$ cat src/rtl/lcd_sequencer.sv
// Control stage for the 4-bit HD44780 path: power-on wait, fixed init sequence, then host bytes split into nibble commands.
// Optional command watchdog is built when LCD_SEQ_TIMEOUT_EN is defined.
module lcd_sequencer #(
    parameter int unsigned POWER_ON_CYCLES   = 750000,
    parameter int unsigned INIT_LONG_CYCLES  = 205000,
    parameter int unsigned INIT_MID_CYCLES   = 5000,
    parameter int unsigned CMD_CYCLES        = 2000,
    parameter int unsigned CLEAR_CYCLES      = 82000,
    parameter int unsigned NIBBLE_GAP_CYCLES = 50,
    parameter int unsigned TIMEOUT_CYCLES    = 400000
) (
    input  logic        CLK,
    input  logic        RST,
    input  logic        wrValid,
    input  logic        wrRS,
    input  logic [7:0]  wrData,
    output logic        wrReady,
    output logic        initDone,
    output logic        cmdError,
    output logic        sendCommand,
    output logic [4:0]  command,
    output logic [20:0] commandDelay,
    input  logic        commandDone
);

    localparam int unsigned CNT_W     = 20;
    localparam int unsigned DLY_W     = 21;
    localparam int unsigned IDX_W     = 4;
    localparam int unsigned CMD_W     = 5;
    localparam int unsigned INIT_LAST = 13;

    // Elaboration-time range check on the delay parameters.
    if (POWER_ON_CYCLES == 0 || POWER_ON_CYCLES > (1 << CNT_W) ||
        INIT_LONG_CYCLES >= (1 << DLY_W) || INIT_MID_CYCLES >= (1 << DLY_W) ||
        CMD_CYCLES >= (1 << DLY_W) || CLEAR_CYCLES >= (1 << DLY_W) ||
        NIBBLE_GAP_CYCLES >= (1 << DLY_W) || TIMEOUT_CYCLES < 2 ||
        TIMEOUT_CYCLES >= (1 << DLY_W)) begin : g_param_check
        $error("lcd_sequencer: delay parameter out of range");
    end

    typedef enum logic [2:0] {
        RESET_WAIT,
        INIT_ISSUE,
        INIT_WAIT,
        IDLE,
        HI_ISSUE,
        HI_WAIT,
        LO_ISSUE,
        LO_WAIT
    } state_t;

    state_t             state_q, state_d;
    logic [CNT_W-1:0]   cnt_q, cnt_d;
    logic [IDX_W-1:0]   idx_q, idx_d;
    logic               rs_q, rs_d;
    logic [7:0]         data_q, data_d;
    logic               send_command_q, send_command_d;
    logic [CMD_W-1:0]   command_q, command_d;
    logic [DLY_W-1:0]   command_delay_q, command_delay_d;
    logic               wr_ready_q, wr_ready_d;
    logic               init_done_q, init_done_d;
`ifdef LCD_SEQ_TIMEOUT_EN
    logic [DLY_W-1:0]   wd_q, wd_d;
    logic               cmd_error_q, cmd_error_d;
`endif

    function automatic logic [3:0] rom_nibble(input logic [IDX_W-1:0] idx);
        logic [3:0] nib;
        case (idx)
            4'd0, 4'd1, 4'd2: nib = 4'h3;
            4'd3, 4'd4:       nib = 4'h2;
            4'd5, 4'd7:       nib = 4'h8;
            4'd9:             nib = 4'h1;
            4'd11:            nib = 4'h6;
            4'd13:            nib = 4'hC;
            default:          nib = 4'h0;
        endcase
        return nib;
    endfunction

    // Past the four wake-up nibbles, even entries are high nibbles and odd entries low nibbles.
    function automatic logic [DLY_W-1:0] rom_delay(input logic [IDX_W-1:0] idx);
        logic [DLY_W-1:0] dly;
        case (idx)
            4'd0:       dly = DLY_W'(INIT_LONG_CYCLES);
            4'd1:       dly = DLY_W'(INIT_MID_CYCLES);
            4'd2, 4'd3: dly = DLY_W'(CMD_CYCLES);
            4'd9:       dly = DLY_W'(CLEAR_CYCLES);
            default:    dly = idx[0] ? DLY_W'(CMD_CYCLES) : DLY_W'(NIBBLE_GAP_CYCLES);
        endcase
        return dly;
    endfunction

    // Clear display (0x01) and return home (0x02/0x03) need the long settle time.
    function automatic logic [DLY_W-1:0] lo_delay(input logic rs, input logic [7:0] data);
        logic [DLY_W-1:0] dly;
        if (!rs && data[7:2] == 6'd0 && data[1:0] != 2'd0) begin
            dly = DLY_W'(CLEAR_CYCLES);
        end else begin
            dly = DLY_W'(CMD_CYCLES);
        end
        return dly;
    endfunction

    always_ff @(posedge CLK) begin
        if (RST) begin
            state_q         <= RESET_WAIT;
            cnt_q           <= '0;
            idx_q           <= '0;
            rs_q            <= 1'b0;
            data_q          <= '0;
            send_command_q  <= 1'b0;
            command_q       <= '0;
            command_delay_q <= '0;
            wr_ready_q      <= 1'b0;
            init_done_q     <= 1'b0;
`ifdef LCD_SEQ_TIMEOUT_EN
            wd_q            <= '0;
            cmd_error_q     <= 1'b0;
`endif
        end else begin
            state_q         <= state_d;
            cnt_q           <= cnt_d;
            idx_q           <= idx_d;
            rs_q            <= rs_d;
            data_q          <= data_d;
            send_command_q  <= send_command_d;
            command_q       <= command_d;
            command_delay_q <= command_delay_d;
            wr_ready_q      <= wr_ready_d;
            init_done_q     <= init_done_d;
`ifdef LCD_SEQ_TIMEOUT_EN
            wd_q            <= wd_d;
            cmd_error_q     <= cmd_error_d;
`endif
        end
    end

    // Next state, then registered outputs derived from the state being entered.
    always_comb begin
        state_d         = state_q;
        cnt_d           = cnt_q;
        idx_d           = idx_q;
        rs_d            = rs_q;
        data_d          = data_q;
        send_command_d  = 1'b0;
        command_d       = command_q;
        command_delay_d = command_delay_q;
        wr_ready_d      = 1'b0;
        init_done_d     = init_done_q;
`ifdef LCD_SEQ_TIMEOUT_EN
        wd_d            = wd_q;
        cmd_error_d     = cmd_error_q;
`endif

        case (state_q)
            RESET_WAIT: begin
                if (cnt_q == CNT_W'(POWER_ON_CYCLES - 1)) begin
                    state_d = INIT_ISSUE;
                    idx_d   = '0;
                    cnt_d   = '0;
                end else begin
                    cnt_d = cnt_q + CNT_W'(1);
                end
            end
            INIT_ISSUE: state_d = INIT_WAIT;
            INIT_WAIT: begin
                if (commandDone) begin
                    if (idx_q == IDX_W'(INIT_LAST)) begin
                        init_done_d = 1'b1;
                        state_d     = IDLE;
                    end else begin
                        idx_d   = idx_q + IDX_W'(1);
                        state_d = INIT_ISSUE;
                    end
                end
            end
            IDLE: begin
                if (wrValid) begin
                    rs_d    = wrRS;
                    data_d  = wrData;
                    state_d = HI_ISSUE;
                end
            end
            HI_ISSUE: state_d = HI_WAIT;
            HI_WAIT: begin
                if (commandDone) begin
                    state_d = LO_ISSUE;
                end
            end
            LO_ISSUE: state_d = LO_WAIT;
            LO_WAIT: begin
                if (commandDone) begin
                    state_d = IDLE;
                end
            end
            default: state_d = RESET_WAIT;
        endcase

`ifdef LCD_SEQ_TIMEOUT_EN
        // Watchdog: restarts at each strobe, trips when a WAIT state sees no completion in time.
        case (state_q)
            INIT_ISSUE, HI_ISSUE, LO_ISSUE: wd_d = DLY_W'(1);
            INIT_WAIT, HI_WAIT, LO_WAIT: begin
                wd_d = wd_q + DLY_W'(1);
                if (!commandDone && wd_q == DLY_W'(TIMEOUT_CYCLES - 1)) begin
                    state_d     = RESET_WAIT;
                    cnt_d       = '0;
                    cmd_error_d = 1'b1;
                    init_done_d = 1'b0;
                end
            end
            default: wd_d = '0;
        endcase
`endif

        case (state_d)
            INIT_ISSUE: begin
                send_command_d  = 1'b1;
                command_d       = {1'b0, rom_nibble(idx_d)};
                command_delay_d = rom_delay(idx_d);
            end
            HI_ISSUE: begin
                send_command_d  = 1'b1;
                command_d       = {rs_d, data_d[7:4]};
                command_delay_d = DLY_W'(NIBBLE_GAP_CYCLES);
            end
            LO_ISSUE: begin
                send_command_d  = 1'b1;
                command_d       = {rs_q, data_q[3:0]};
                command_delay_d = lo_delay(rs_q, data_q);
            end
            default: ;
        endcase

        wr_ready_d = (state_d == IDLE);
    end

    assign sendCommand  = send_command_q;
    assign command      = command_q;
    assign commandDelay = command_delay_q;
    assign wrReady      = wr_ready_q;
    assign initDone     = init_done_q;
`ifdef LCD_SEQ_TIMEOUT_EN
    assign cmdError     = cmd_error_q;
`else
    assign cmdError     = 1'b0;
`endif

endmodule

$ cat config.mk
export PLATFORM = ihp-sg13g2
export DESIGN_NAME = lcd_sequencer
export DESIGN_NICKNAME = d
export VERILOG_FILES = /design/src/rtl/lcd_sequencer.sv
export SDC_FILE = /design/constraint.sdc
export NUM_CORES = 1
export LEC_CHECK = 0
export ABC_AREA = 1
export BUFFER_PORTS_ARGS = -buffer_cell sg13g2_buf_4
export CORE_MARGIN = 24
export CORE_UTILIZATION = 55
export CTS_BUF_LIST = sg13g2_buf_4 sg13g2_buf_8
export CTS_CLUSTER_DIAMETER = 80
export DETAILED_ROUTE_END_ITERATION = 6
export HOLD_SLACK_MARGIN = 0.03
export PLACE_DENSITY = 0.75
export SLEW_MARGIN = 20
export SYNTH_ARGS = -nofsm -noshare
export SYNTH_HDL_FRONTEND = slang
export SYNTH_SLANG_ARGS = --single-unit
$ cat constraint.sdc
create_clock -name CLK -period 2.54 [get_ports CLK]
set_input_delay 0.508 -clock CLK [delete_from_list [all_inputs] [get_ports CLK]]
set_output_delay 0.508 -clock CLK [all_outputs]
set_load 0.02 [all_outputs]
Word-level counts from Yosys, hierarchy flattened
Memories as Yosys holds them, arrays and structs flattened.
Index checks and enable logic that the tools add are counted.
Widths: inputs -> output; s select.
{"block": "totals", "out_inout_bits": 30, "mem_count": 1, "ff_bits": 65, "mem_bits_ro": 64}
{"block": "op_classes", "add_sub_neg": 2, "n_eq_ne": 17, "n_mux": 22, "n_reduce_logical": 12}
{"name": "(no name shown)", "depth": 16, "word_bits": 4, "read_ports": 1, "rd_clocked_by_memory_dff": 0, "wr": 0, "line_no": "69", "source": "case (idx)"}
{"cell": "$pmux 18 s4", "n": 1}
{"cell": "$pmux 21 s3", "n": 1}
{"cell": "$pmux 3 s8", "n": 1}
{"cell": "$add 20x1->20 const B", "n": 1}
{"cell": "$eq 20x20->1 const B", "n": 1}
{"cell": "$mux 20", "n": 1}
{"cell": "$eq 3x3->1 const B", "n": 6}
{"cell": "$mux 17", "n": 1}
{"cell": "$mux 8", "n": 2}
{"cell": "$mux 3", "n": 5}
{"cell": "$pmux 5 s3", "n": 1}
{"cell": "$mux 4", "n": 3}
{"cell": "$mux 11", "n": 1}
{"cell": "$eq 3x2->1 const B", "n": 3}
{"cell": "$eq 4x2->1 const B", "n": 2}
{"cell": "$eq 4x4->1 const B", "n": 2}
{"cell": "$pmux 4 s2", "n": 1}
{"cell": "$eq 3x1->1 const B", "n": 2}
{"cell": "$logic_not 6->1", "n": 1}
{"cell": "$add 4x1->4 const B", "n": 1}
{"cell": "$eq 4x1->1 const B", "n": 1}
{"cell": "$logic_not 4->1", "n": 1}
{"cell": "$logic_not 3->1", "n": 1}
{"cell": "$mux 1", "n": 3}
{"cell": "9 further kinds", "n": 10}

Logic depth before layout (Yosys ltp)
Gate-level depths: netlist (run 1).
{"block": "logic_depth", "ltp_word": 8, "ltp_mapped": 17}

Worst setup path after synthesis (run 1)
Ideal clock, no wire load.
{"block": "synth_timing", "path_type": "input to register", "startpoint": "input commandDone", "endpoint": "register command_delay_q[9] (netlist: commandDelay[9])", "n_path_buf": 1, "slack_ns": 0.965, "arrival_time_ns": 1.450, "t_required_ns": 2.415, "setup_ns": 0.125, "stages": 14, "cell_sequence": "nand2_1 inv_1 nand3_1 nand2_1 nand3_1 o21ai_1 buf_4 nand2_2 nor2_2 nor2b_2 inv_1 nor2_2 nor2_1 a21oi_2"}
{"block": "synth_via", "elab_chain_len": 6, "elab_cells_between_ends": 19}
{"item": "from (decl)", "line_no": "23", "source": "input logic commandDone"}
{"item": "$mux 4", "line_no": "168", "source": "if (commandDone) begin"}
{"item": "$pmux 4 s2", "line_no": "156", "source": "case (state_q)"}
{"item": "$eq 4x2->1", "line_no": "84", "source": "case (idx)"}
{"item": "$reduce_or 2->1", "line_no": "84"}
{"item": "$pmux 18 s4", "line_no": "84"}
{"item": "$pmux 21 s3", "line_no": "217", "source": "case (state_d)"}
{"item": "to (signal assigned)", "line_no": "129", "source": "command_delay_q <= command_delay_d;"}
{"item": "to (decl)", "line_no": "59", "source": "logic [DLY_W-1:0] command_delay_q, command_delay_d;"}
Parallel ways exist; a longest one is shown, timed or not. The select of a mux whose other input is x is not followed.
A chain may end at the register's enable or synchronous reset.

Final worst setup path (run 1)
{"block": "layout_timing", "startpoint": "register cnt_q[7]", "endpoint": "register command_delay_q[16] (netlist: commandDelay[16])"}
{"block": "layout_via", "elab_chain_len": 7, "elab_cells_between_ends": 17}
{"item": "from (decl)", "line_no": "53", "source": "logic [CNT_W-1:0] cnt_q, cnt_d;"}
{"item": "from (signal assigned)", "line_no": "123", "source": "cnt_q <= cnt_d;"}
{"item": "$eq 20x20->1 *", "line_no": "158", "source": "if (cnt_q == CNT_W'(POWER_ON_CYCLES - 1)) begin"}
{"item": "$mux 4", "line_no": "158"}
{"item": "$pmux 4 s2", "line_no": "156"}
{"item": "$eq 4x2->1", "line_no": "84"}
{"item": "$reduce_or 2->1", "line_no": "84"}
{"item": "$pmux 18 s4", "line_no": "84"}
{"item": "$pmux 21 s3", "line_no": "217"}
Mark *: on every way between the ends. The rest lies on a longest branch, timed or not. The select of a mux whose other input is x is not followed.

==> impl_metrics.env, run 1 <==
export IMPL_peakVddDrop_v=0.00354
export IMPL_nWellTaps=0
export IMPL_worstSetupStartpointType="register"
export IMPL_antenna_found_initial=0
export IMPL_synth_cells=374
export IMPL_cp_data_required_time_ns=2.65
export IMPL_htree_levels=3
export IMPL_status="finished clean"
export IMPL_drc=0
export IMPL_numCtsBuffers=9
export IMPL_drt_iter0_drc=211
export IMPL_nNetsFinal=483
export IMPL_synth_area_per_cell_um2=14.7
export IMPL_synthesis_area_um2=5500
export IMPL_powerDensity_nw_per_um2=237
export IMPL_synthTopCellsByArea="dfrbpq_1 (49%), nor2_1 (6.7%), nand2_1 (5.9%)"
export IMPL_critPathCaptureType="register"
export IMPL_ys_warn_count=1
export IMPL_r2r_end="commandDelay[16]"
export IMPL_core_area_um2=9430
export IMPL_holdBufCountCts=0
export IMPL_fanout_violations=0
export IMPL_relSlewSlack=0.843
export IMPL_fmaxAchievable_mhz=532
export IMPL_clock_latency_ns=0.24
export IMPL_ys_ff_latch=55
export IMPL_wire_per_inst_um=21.0
export IMPL_port_buffers=34
export IMPL_fin_ws_ns=0.661
export IMPL_hold_class="register to register"
export IMPL_reg2reg_depth=13
export IMPL_cap_violations=0
export IMPL_grt_pass1_vias=2601
export IMPL_worst_pin_slew_ns=0.394
export IMPL_die_width_um=148
export IMPL_first_pass_iters=4
export IMPL_antenna_cells=0
export IMPL_period_minus_slack_ns=1.88
export IMPL_min_path_cells=2
export IMPL_gp_congestion=0.499
export IMPL_routed_wl_um=9830
export IMPL_fin_area_um2=6450
export IMPL_min_period_over_period=0.740
export IMPL_synth_top_cell_area_share=0.490
export IMPL_via_count=2581
export IMPL_grt_max_degree=9
export IMPL_die_height_um=148
export IMPL_crit_arrival_ns=1.99
export IMPL_hold_slack_ns=0.309
export IMPL_dp_hpwl_um=8060
export IMPL_path_max_fanout=8
export IMPL_synth_top_area_cell="dfrbpq_1"
export IMPL_ant_nets=0
export IMPL_yosysUniqueCellTypes=32
export IMPL_worstHoldStart="data_q[5]"
export IMPL_reg2reg_slack_ns=0.66
export IMPL_die_area_um2=21900
export IMPL_cts_root_buf="buf_4"
export IMPL_grt_setup_unrepaired="no"
export IMPL_place_ws_ns=0.539
export IMPL_setup_violations=0
export IMPL_nFillCells=500
export IMPL_reg2reg_from="cnt_q[7]"
export IMPL_final_hold_violation_count=0
export IMPL_tns_ns=0
export IMPL_row_count=25
export IMPL_clock_path_buffers=2
export IMPL_grt_pass1_wl_um=16100
export IMPL_final_core_util=0.684
export IMPL_crit_start="cnt_q[7]"
export IMPL_clock_sinks=55
export IMPL_area_growth_pct=17.3
export IMPL_fin_skew_ns=0.00737
export IMPL_critPathKind="register to register"
export IMPL_start_util=0.583
export IMPL_place_area_um2=6310
export IMPL_grt_total_usage=0.0638
export IMPL_cts_setup_buffers=0
export IMPL_synth_seq_area_share=0.490
export IMPL_cts_tree="built"
export IMPL_cts_resized=0
export IMPL_via_per_inst=5.50
export IMPL_drive_gt1_frac=0.181
export IMPL_finalMaxSlewViolations=0
export IMPL_min_to="data_q[5]"
export IMPL_clkSlewWorstSetupHoldPaths_ns=0.05
export IMPL_grt_overflow=0
export IMPL_leakage_uw=0.211
export IMPL_io_pins=43
## power by group
part           switching [uW]  total [uW]  internal (uW)
Sequential               1.54        1170           1170
Combinational            30.1        43.7           13.5
Clock                     180         312            132
## critical path: stages, from the launching register on
cell and delay, ns:
dfrbpq_1 0.21, nand2_2 0.09, inv_2 0.04, nand3_1 0.10, nor4_2 0.15, nand2_2 0.08, inv_2 0.06, a21oi_2 0.06
o21ai_1 0.14, nand3_1 0.21, nand2_2 0.18, buf_1 0.22, nand2b_1 0.13, a21oi_1 0.10
## registers in the layout, summed over array words and instances, names as in the netlist, 3 cells and up
signal,cells
data_q,8
command,5
cnt_q,20
idx_q,4
commandDelay,11
state_q,3
## stage by stage
| stage | instances | power [uW] |
|---|---|---|
| after floorplan | 435 | 1220 |
| after CTS | 469 | 1540 |
| final | 469 | 1530 |
| after global routing | 469 | 1570 |
| after detailed placement | 459 | 1230 |
| after global placement | 459 | 1230 |
## cell type report
| class | instances | area, um^2 | area share |
|---|---|---|---|
| flip-flops and latches | 55 | 2690 | 0.418 |
| repair buffers | 45 | 573 | 0.0889 |
| tie cells | 63 | 457 | 0.0709 |
| multi-input cells | 254 | 2340 | 0.363 |
| clock inverters | 1 | 5.44 | 0.000844 |
| inverters | 42 | 245 | 0.0380 |
| clock buffers | 9 | 131 | 0.0203 |
## layout by cell type, fill, tap and decap left out, drive strengths merged
| cell type | instances |
|---|---|
| a21o | 1 |
| a21oi | 43 |
| a221oi | 2 |
| a22oi | 4 |
| and2 | 3 |
| and3 | 2 |
| buf | 54 |
| dfrbpq | 55 |
| inv | 43 |
| nand2 | 53 |
| nand2b | 2 |
| nand3 | 18 |
| nand3b | 4 |
| nand4 | 5 |
| nor2 | 61 |
| nor2b | 9 |
| nor3 | 16 |
| nor4 | 6 |
| o21ai | 24 |
| tiehi | 55 |
| tielo | 8 |
| xnor2 | 1 |
## synth_stat cells
library cell,count
nor2_2,10
nand3b_1,4
a221oi_1,2
o21ai_1,24
xnor2_1,1
a21oi_1,33
nand2b_1,2
buf_1,17
nor2b_1,8
a22oi_1,4
nor3_1,13
nand2_1,45
buf_4,2
a21oi_2,10
nor2b_2,1
nor4_2,3
nand4_1,5
nand2_2,8
and2_1,3
buf_8,2
nor3_2,3
tielo,1
nor4_1,3
nor2_1,51
inv_4,1
inv_1,35
tiehi,1
and3_1,2
a21o_1,1
dfrbpq_1,55
nand3_1,18
inv_2,6
## per-layer routing
metal,share of wire,global-route usage,vias to the layer above,wire length (um)
Metal2,0.54,0.166,1131,5330
Metal4,0.025,0,0,249
Metal3,0.43,0.0973,54,4240
Metal5,0,0,-,0
Metal1,-,-,1396,-
## logic make-up after synthesis
group                     synth area share
xor gates and xnor gates           0.00264
buffers and inverters               0.0809
and+or+nand+nor                      0.288
other                              0.00264
DFF                                  0.490
AOI/OAI and AO/OA                    0.136
## how the worst max path moves through the flow
stage	slack (ns)	end
after global routing	0.48	commandDelay[16]
after CTS	0.67	commandDelay[6]
after global placement	0.62	commandDelay[10]
after detailed placement	0.54	commandDelay[16]
final	0.66	commandDelay[16]
after floorplan	0.96	commandDelay[9]
Note: power is estimated with default switching activity, not from simulation.
==> run 2, diff against run 1 <==
--- a/config.mk
+++ b/config.mk
@@ -5,15 +5,15 @@
 export SDC_FILE = /design/constraint.sdc
 export NUM_CORES = 1
 export LEC_CHECK = 0
-export ABC_AREA = 1
+export ABC_AREA = 0
 export BUFFER_PORTS_ARGS = -buffer_cell sg13g2_buf_4
 export CORE_MARGIN = 24
-export CORE_UTILIZATION = 55
+export CORE_UTILIZATION = 53
 export CTS_BUF_LIST = sg13g2_buf_4 sg13g2_buf_8
 export CTS_CLUSTER_DIAMETER = 80
 export DETAILED_ROUTE_END_ITERATION = 6
 export HOLD_SLACK_MARGIN = 0.03
-export PLACE_DENSITY = 0.75
+export PLACE_DENSITY = 0.76
 export SLEW_MARGIN = 20
 export SYNTH_ARGS = -nofsm -noshare
 export SYNTH_HDL_FRONTEND = slang
==> constraint.sdc (replaced) <==
create_clock -name CLK -period 1.7 [get_ports CLK]
set_input_delay 0.34 -clock CLK [delete_from_list [all_inputs] [get_ports CLK]]
set_output_delay 0.34 -clock CLK [all_outputs]
set_load 0.02 [all_outputs]
==> impl_metrics.env, run 2 <==
export IMPL_synth_ff_type="dfrbpq_1"
export IMPL_row_count=26
export IMPL_wl_metal4_um=347
export IMPL_placed_cells=457
export IMPL_grt_overflow=0
export IMPL_leakage_uw=0.223
export IMPL_cts_root_buf="buf_4"
export IMPL_via_count=2642
export IMPL_ant_nets=0
export IMPL_synth_top_area_cell="dfrbpq_1"
export IMPL_drive_gt1_frac=0.124
export IMPL_start_util=0.548
export IMPL_reg2reg_depth=9
export IMPL_drc=0
export IMPL_finalNonFillerCells=469
export IMPL_yosysUniqueCellTypes=32
export IMPL_port_buffers=34
export IMPL_synth_seq_area_share=0.497
export IMPL_sequentialPowerShare=0.767
export IMPL_max_flop_register="cnt_q"
export IMPL_p_int_uw=1970
export IMPL_peakVddDrop_v=0.00345
export IMPL_drt_iter0_drc=213
export IMPL_numCtsBuffers=9
export IMPL_status="finished clean"
export IMPL_via_per_inst=5.63
export IMPL_routed_wl_metal3_um=4590
export IMPL_cp_slowest_cell="a221oi_1"
export IMPL_fin_ws_ns=0.0777
export IMPL_cap_violations=0
export IMPL_grt_pass1_vias=2666
export IMPL_clock_path_buffers=2
export IMPL_antenna_cells=0
export IMPL_fin_skew_ns=0.0115
export IMPL_grt_total_usage=0.0654
export IMPL_fanout_violations=0
export IMPL_ys_warn_count=1
export IMPL_antenna_found_initial=0
export IMPL_min_path_cells=2
export IMPL_relSlewSlack=0.846
export IMPL_holdBufCountCts=0
export IMPL_final_core_util=0.671
export IMPL_fmaxAchievable_mhz=616
export IMPL_clkSlewWorstSetupHoldPaths_ns=0.06
export IMPL_reg2reg_from="cnt_q[0]"
export IMPL_first_pass_iters=4
export IMPL_area_growth_pct=22.5
export IMPL_ys_ff_latch=55
export IMPL_min_period_over_period=0.954
export IMPL_cp_cell_sequence="nand4_1, buf_2, nor2_1, nand3_1, a221oi_1, buf_1, nand4_1, a221oi_1, a21o_1"
export IMPL_routed_wl_um=10300
export IMPL_layout_commonest_cell="tiehi"
export IMPL_worstHoldStart="RST"
export IMPL_period_minus_slack_ns=1.62
export IMPL_clock_sinks=55
export IMPL_io_pins=43
export IMPL_dp_hpwl_um=8330
export IMPL_worst_pin_slew_ns=0.387
export IMPL_gp_congestion=0.518
export IMPL_combPwrFrac=0.029
export IMPL_place_ws_ns=0.0222
export IMPL_grt_max_degree=9
export IMPL_worst_path_largest_cell_delay_ns=0.25
export IMPL_p_switching_uw=318
export IMPL_path_max_fanout=5
export IMPL_worst_path_buf_inv=2
export IMPL_synth_area_per_cell_um2=15.5
export IMPL_r2r_end="commandDelay[16]"
export IMPL_hold_slack_ns=0.267
export IMPL_hold_class="input pin to register"
export IMPL_min_to="initDone"
export IMPL_nNetsFinal=483
export IMPL_finalMaxSlewViolations=0
export IMPL_cts_tree="built"
export IMPL_crit_family="compound AO/OA/AOI/OAI gates"
export IMPL_crit_arrival_ns=1.75
export IMPL_setup_violations=0
export IMPL_die_area_um2=22300
export IMPL_cp_data_required_time_ns=1.83
export IMPL_cp_num_cells=9
export IMPL_die_width_um=149
export IMPL_wire_per_inst_um=22.0
export IMPL_nWellTaps=0
export IMPL_synth_common_cells="dfrbpq_1 (55), nor2_1 (43), nand2_1 (40)"
export IMPL_layout_common_cells="tiehi (55), dfrbpq_1 (54), buf_4 (44), nor2_1 (43), nand2_1 (40)"
export IMPL_tns_ns=0
export IMPL_swShare=0.139
export IMPL_worstSetupStartpointType="register"
export IMPL_htree_levels=3
export IMPL_largest_reg_flops=20
export IMPL_final_hold_violation_count=0
export IMPL_synth_top_cell_area_share=0.497
export IMPL_synth_cells=351
export IMPL_metal2_length_um=5400
export IMPL_core_area_um2=9910
export IMPL_die_height_um=149
export IMPL_nFillCells=553
export IMPL_synthesis_area_um2=5430
export IMPL_grt_pass1_wl_um=16300
export IMPL_clock_latency_ns=0.24
export IMPL_critPathCaptureType="register"
export IMPL_powerDensity_nw_per_um2=344
export IMPL_synthTopCellsByArea="dfrbpq_1 (50%), nor2_1 (5.8%), nand2_1 (5.4%)"
export IMPL_p_clk_frac=0.204
export IMPL_synth_most_common_cell="dfrbpq_1"
export IMPL_critPathKind="register to register"
export IMPL_reg2reg_slack_ns=0.08
## run 2: cell types whose count changed after synthesis, moves of 8 or more
cell / delta
nand2_2: -8
nand4_1: +11
nor2_2: -9
inv_1: -26
buf_1: +9
nor2_1: -8
a21oi_2: -10
xor2_1: +10
## run 2: final cells by class
cell class / instances / area (um^2) / area share
flip-flops and latches: 55 / 2700 / 0.406
inverters: 9 / 49.0 / 0.00737
tie cells: 63 / 457 / 0.0688
clock inverters: 1 / 5.44 / 0.000819
repair buffers: 75 / 822 / 0.124
clock buffers: 9 / 131 / 0.0197
multi-input cells: 257 / 2490 / 0.374
## run 2: per-layer routing
| metal | vias up | global-route usage | share of wire |
|---|---|---|---|
| Metal1 | 1420 | - | - |
| Metal2 | 1155 | 0.169 | 0.52 |
| Metal3 | 67 | 0.100 | 0.44 |
| Metal4 | 0 | 0 | 0.034 |
| Metal5 | - | 0 | 0 |
## run 2: what timing repair did
action	CTS	global route
setup endpoints to repair	0	11
hold endpoints to repair	0	0
gates resized for setup	0	8
setup buffers	0	2
## run 2: worst max path at each step
stage / startpoint / to / slack (ns)
6_report: cnt_q[0] / commandDelay[16] / 0.08
5_1_grt: cnt_q[0] / commandDelay[16] / -0.04
4_1_cts: cnt_q[18] / commandDelay[10] / 0.005
3_5_place_dp: commandDone / commandDelay[10] / 0.02
3_3_place_gp: commandDone / commandDelay[6] / 0.08
2_1_floorplan: commandDone / commandDelay[16] / 0.06
## run 2: cell families after synthesis
kind of cell    Yosys count  synth area share
simple gates            169             0.273
xor+xnor                 17            0.0455
other cells               2           0.00268
flops                    55             0.497
mux                       1           0.00334
buf+inv                  37            0.0472
compound gates           70             0.131
## run 2: through the flow
step	cell area, um^2	total power (uW)
after floorplan	5870	1820
after global placement	6460	1840
after detailed placement	6460	1840
after CTS	6600	2300
after global routing	6650	2360
final	6650	2290
## run 2: power by group through the flow
stage	Clock (uW)	Combinational, uW	Sequential, uW
6_report	467	65.8	1750
5_1_grt	530	74.1	1750
4_1_cts	483	62.9	1750
3_5_place_dp	0	62.6	1780
3_3_place_gp	0	61.5	1780
2_1_floorplan	0	42.7	1780
==> run 3, diff against run 2 <==
--- a/config.mk
+++ b/config.mk
@@ -8,12 +8,12 @@
 export ABC_AREA = 0
 export BUFFER_PORTS_ARGS = -buffer_cell sg13g2_buf_4
 export CORE_MARGIN = 24
-export CORE_UTILIZATION = 53
-export CTS_BUF_LIST = sg13g2_buf_4 sg13g2_buf_8
+export CORE_UTILIZATION = 52
+export CTS_BUF_LIST = sg13g2_buf_16
 export CTS_CLUSTER_DIAMETER = 80
 export DETAILED_ROUTE_END_ITERATION = 6
 export HOLD_SLACK_MARGIN = 0.03
-export PLACE_DENSITY = 0.76
+export PLACE_DENSITY = 0.75
 export SLEW_MARGIN = 20
 export SYNTH_ARGS = -nofsm -noshare
 export SYNTH_HDL_FRONTEND = slang
==> impl_metrics.env, run 3 (synthesis gave the netlist of run 2 again) <==
export IMPL_status="finished clean"
export IMPL_numCtsBuffers=9
export IMPL_multi_input_area_um2=2490
export IMPL_drc=0
export IMPL_cp_cell_sequence="or2_1, nor4_2, buf_2, buf_1, nand4_1, a22oi_1, and4_2, a221oi_1, a21oi_1"
export IMPL_critPathCaptureType="register"
export IMPL_layout_common_cells="dfrbpq_1 (55), tiehi (55), nor2_1 (42), nand2_1 (40), buf_1 (39)"
export IMPL_fanout_violations=0
export IMPL_nNetsFinal=489
export IMPL_setup_violations=0
export IMPL_die_area_um2=22500
export IMPL_worst_path_largest_cell_delay_ns=0.28
export IMPL_drive_gt1_frac=0.126
export IMPL_peakVddDrop_v=0.00473
export IMPL_min_period_over_period=0.933
export IMPL_path_max_fanout=6
export IMPL_grt_setup_unrepaired="no"
export IMPL_crit_arrival_ns=1.62
export IMPL_grt_total_usage=0.0646
export IMPL_routed_wl_um=10500
export IMPL_fmaxAchievable_mhz=631
export IMPL_relSlewSlack=0.805
export IMPL_drt_iter0_drc=144
export IMPL_clkSlewWorstSetupHoldPaths_ns=0.02
export IMPL_tns_ns=0
export IMPL_start_util=0.542
export IMPL_largest_reg_flops=20
export IMPL_htree_levels=3
export IMPL_nFillCells=486
export IMPL_antenna_found_initial=0
export IMPL_reg2reg_from="cnt_q[10]"
export IMPL_cp_data_required_time_ns=1.74
export IMPL_via_count=2711
export IMPL_gp_congestion=0.466
export IMPL_dp_hpwl_um=8240
export IMPL_cap_violations=0
export IMPL_area_growth_pct=28.4
export IMPL_cts_tree="built"
export IMPL_powerDensity_nw_per_um2=425
export IMPL_antenna_cells=0
export IMPL_ant_nets=0
export IMPL_clock_path_buffers=2
export IMPL_port_buffers=34
export IMPL_max_flop_register="cnt_q"
export IMPL_die_width_um=150
export IMPL_first_pass_iters=4
export IMPL_worstSetupStartpointType="register"
export IMPL_leakage_uw=0.229
export IMPL_grt_overflow=0
export IMPL_clock_sinks=55
export IMPL_hold_class="register to register"
export IMPL_finalMaxSlewViolations=0
export IMPL_grt_max_degree=9
export IMPL_cts_root_buf="buf_16"
export IMPL_nWellTaps=0
export IMPL_grt_pass1_wl_um=16700
export IMPL_via_per_inst=5.71
export IMPL_worst_pin_slew_ns=0.488
export IMPL_io_pins=43
export IMPL_fin_skew_ns=0.00195
export IMPL_seq_area_um2=2690
export IMPL_cp_slowest_cell="and4_2"
export IMPL_hold_slack_ns=0.285
export IMPL_grt_pass1_vias=2754
export IMPL_crit_start="cnt_q[10]"
export IMPL_die_height_um=150
export IMPL_critPathKind="register to register"
export IMPL_final_hold_violation_count=0
export IMPL_core_area_um2=10000
export IMPL_period_minus_slack_ns=1.59
export IMPL_worstHoldStart="initDone"
export IMPL_wire_per_inst_um=22.1
export IMPL_clock_latency_ns=0.16
export IMPL_row_count=26
-- run 3: worst paths after layout --
| kind | cells past startpoint | endpoint | slack (ns) |
|---|---|---|---|
| setup / recovery | 9 | commandDelay[9] | 0.11 |
| hold / removal | 2 | initDone | 0.29 |
| setup reg to reg | 9 | commandDelay[9] | 0.11 |
| hold reg to reg | 2 | initDone | 0.29 |
-- run 3: critical path, delay by kind of cell, from the launching register on --
| family | cells | cell delay [ns] |
|---|---|---|
| AO/OA/AOI/OAI | 3 | 0.36 |
| buffers and inverters | 2 | 0.22 |
| flip-flops | 1 | 0.20 |
| AND/OR/NAND/NOR | 4 | 0.69 |
-- run 3: timing repair --
item	4_1_cts	5_1_grt
resized for setup	0	8
setup endpoints to repair	0	19
hold buffers	0	0
setup buffers	0	5
endpoints found under the hold margin	0	0
-- run 3: where the power goes --
group	internal [uW]	total (uW)	switching, uW
Clock	771	1130	357
Sequential	1760	1770	4.06
Combinational	22.2	66.9	44.7
-- run 3: per-stage QoR --
stage | setup WS [ns] | instance area, um^2 | total power, uW | cells | util
after floorplan | 0.0563 | 5870 | 1820 | 412 | -
after global placement | 0.101 | 6470 | 1840 | 460 | 0.647
after detailed placement | 0.0288 | 6470 | 1840 | 460 | 0.647
after CTS | 0.0110 | 6880 | 2980 | 470 | 0.688
after global routing | 0.00268 | 6960 | 3040 | 475 | 0.696
final | 0.114 | 6960 | 2960 | 475 | 0.696
-- run 3: layer usage --
metal   wire, um  GRT usage
Metal5         0          0
Metal4       285          0
Metal3      4840      0.105
Metal2      5360      0.160
-- run 3: final cells by class --
class,instances,area share
Clock buffer,9,0.0586
Clock inverter,1,0.000782
Inverter,9,0.00703
Multi-Input combinational cell,257,0.358
Sequential cell,55,0.387
Tie cell,63,0.0657
Timing Repair Buffer,81,0.123
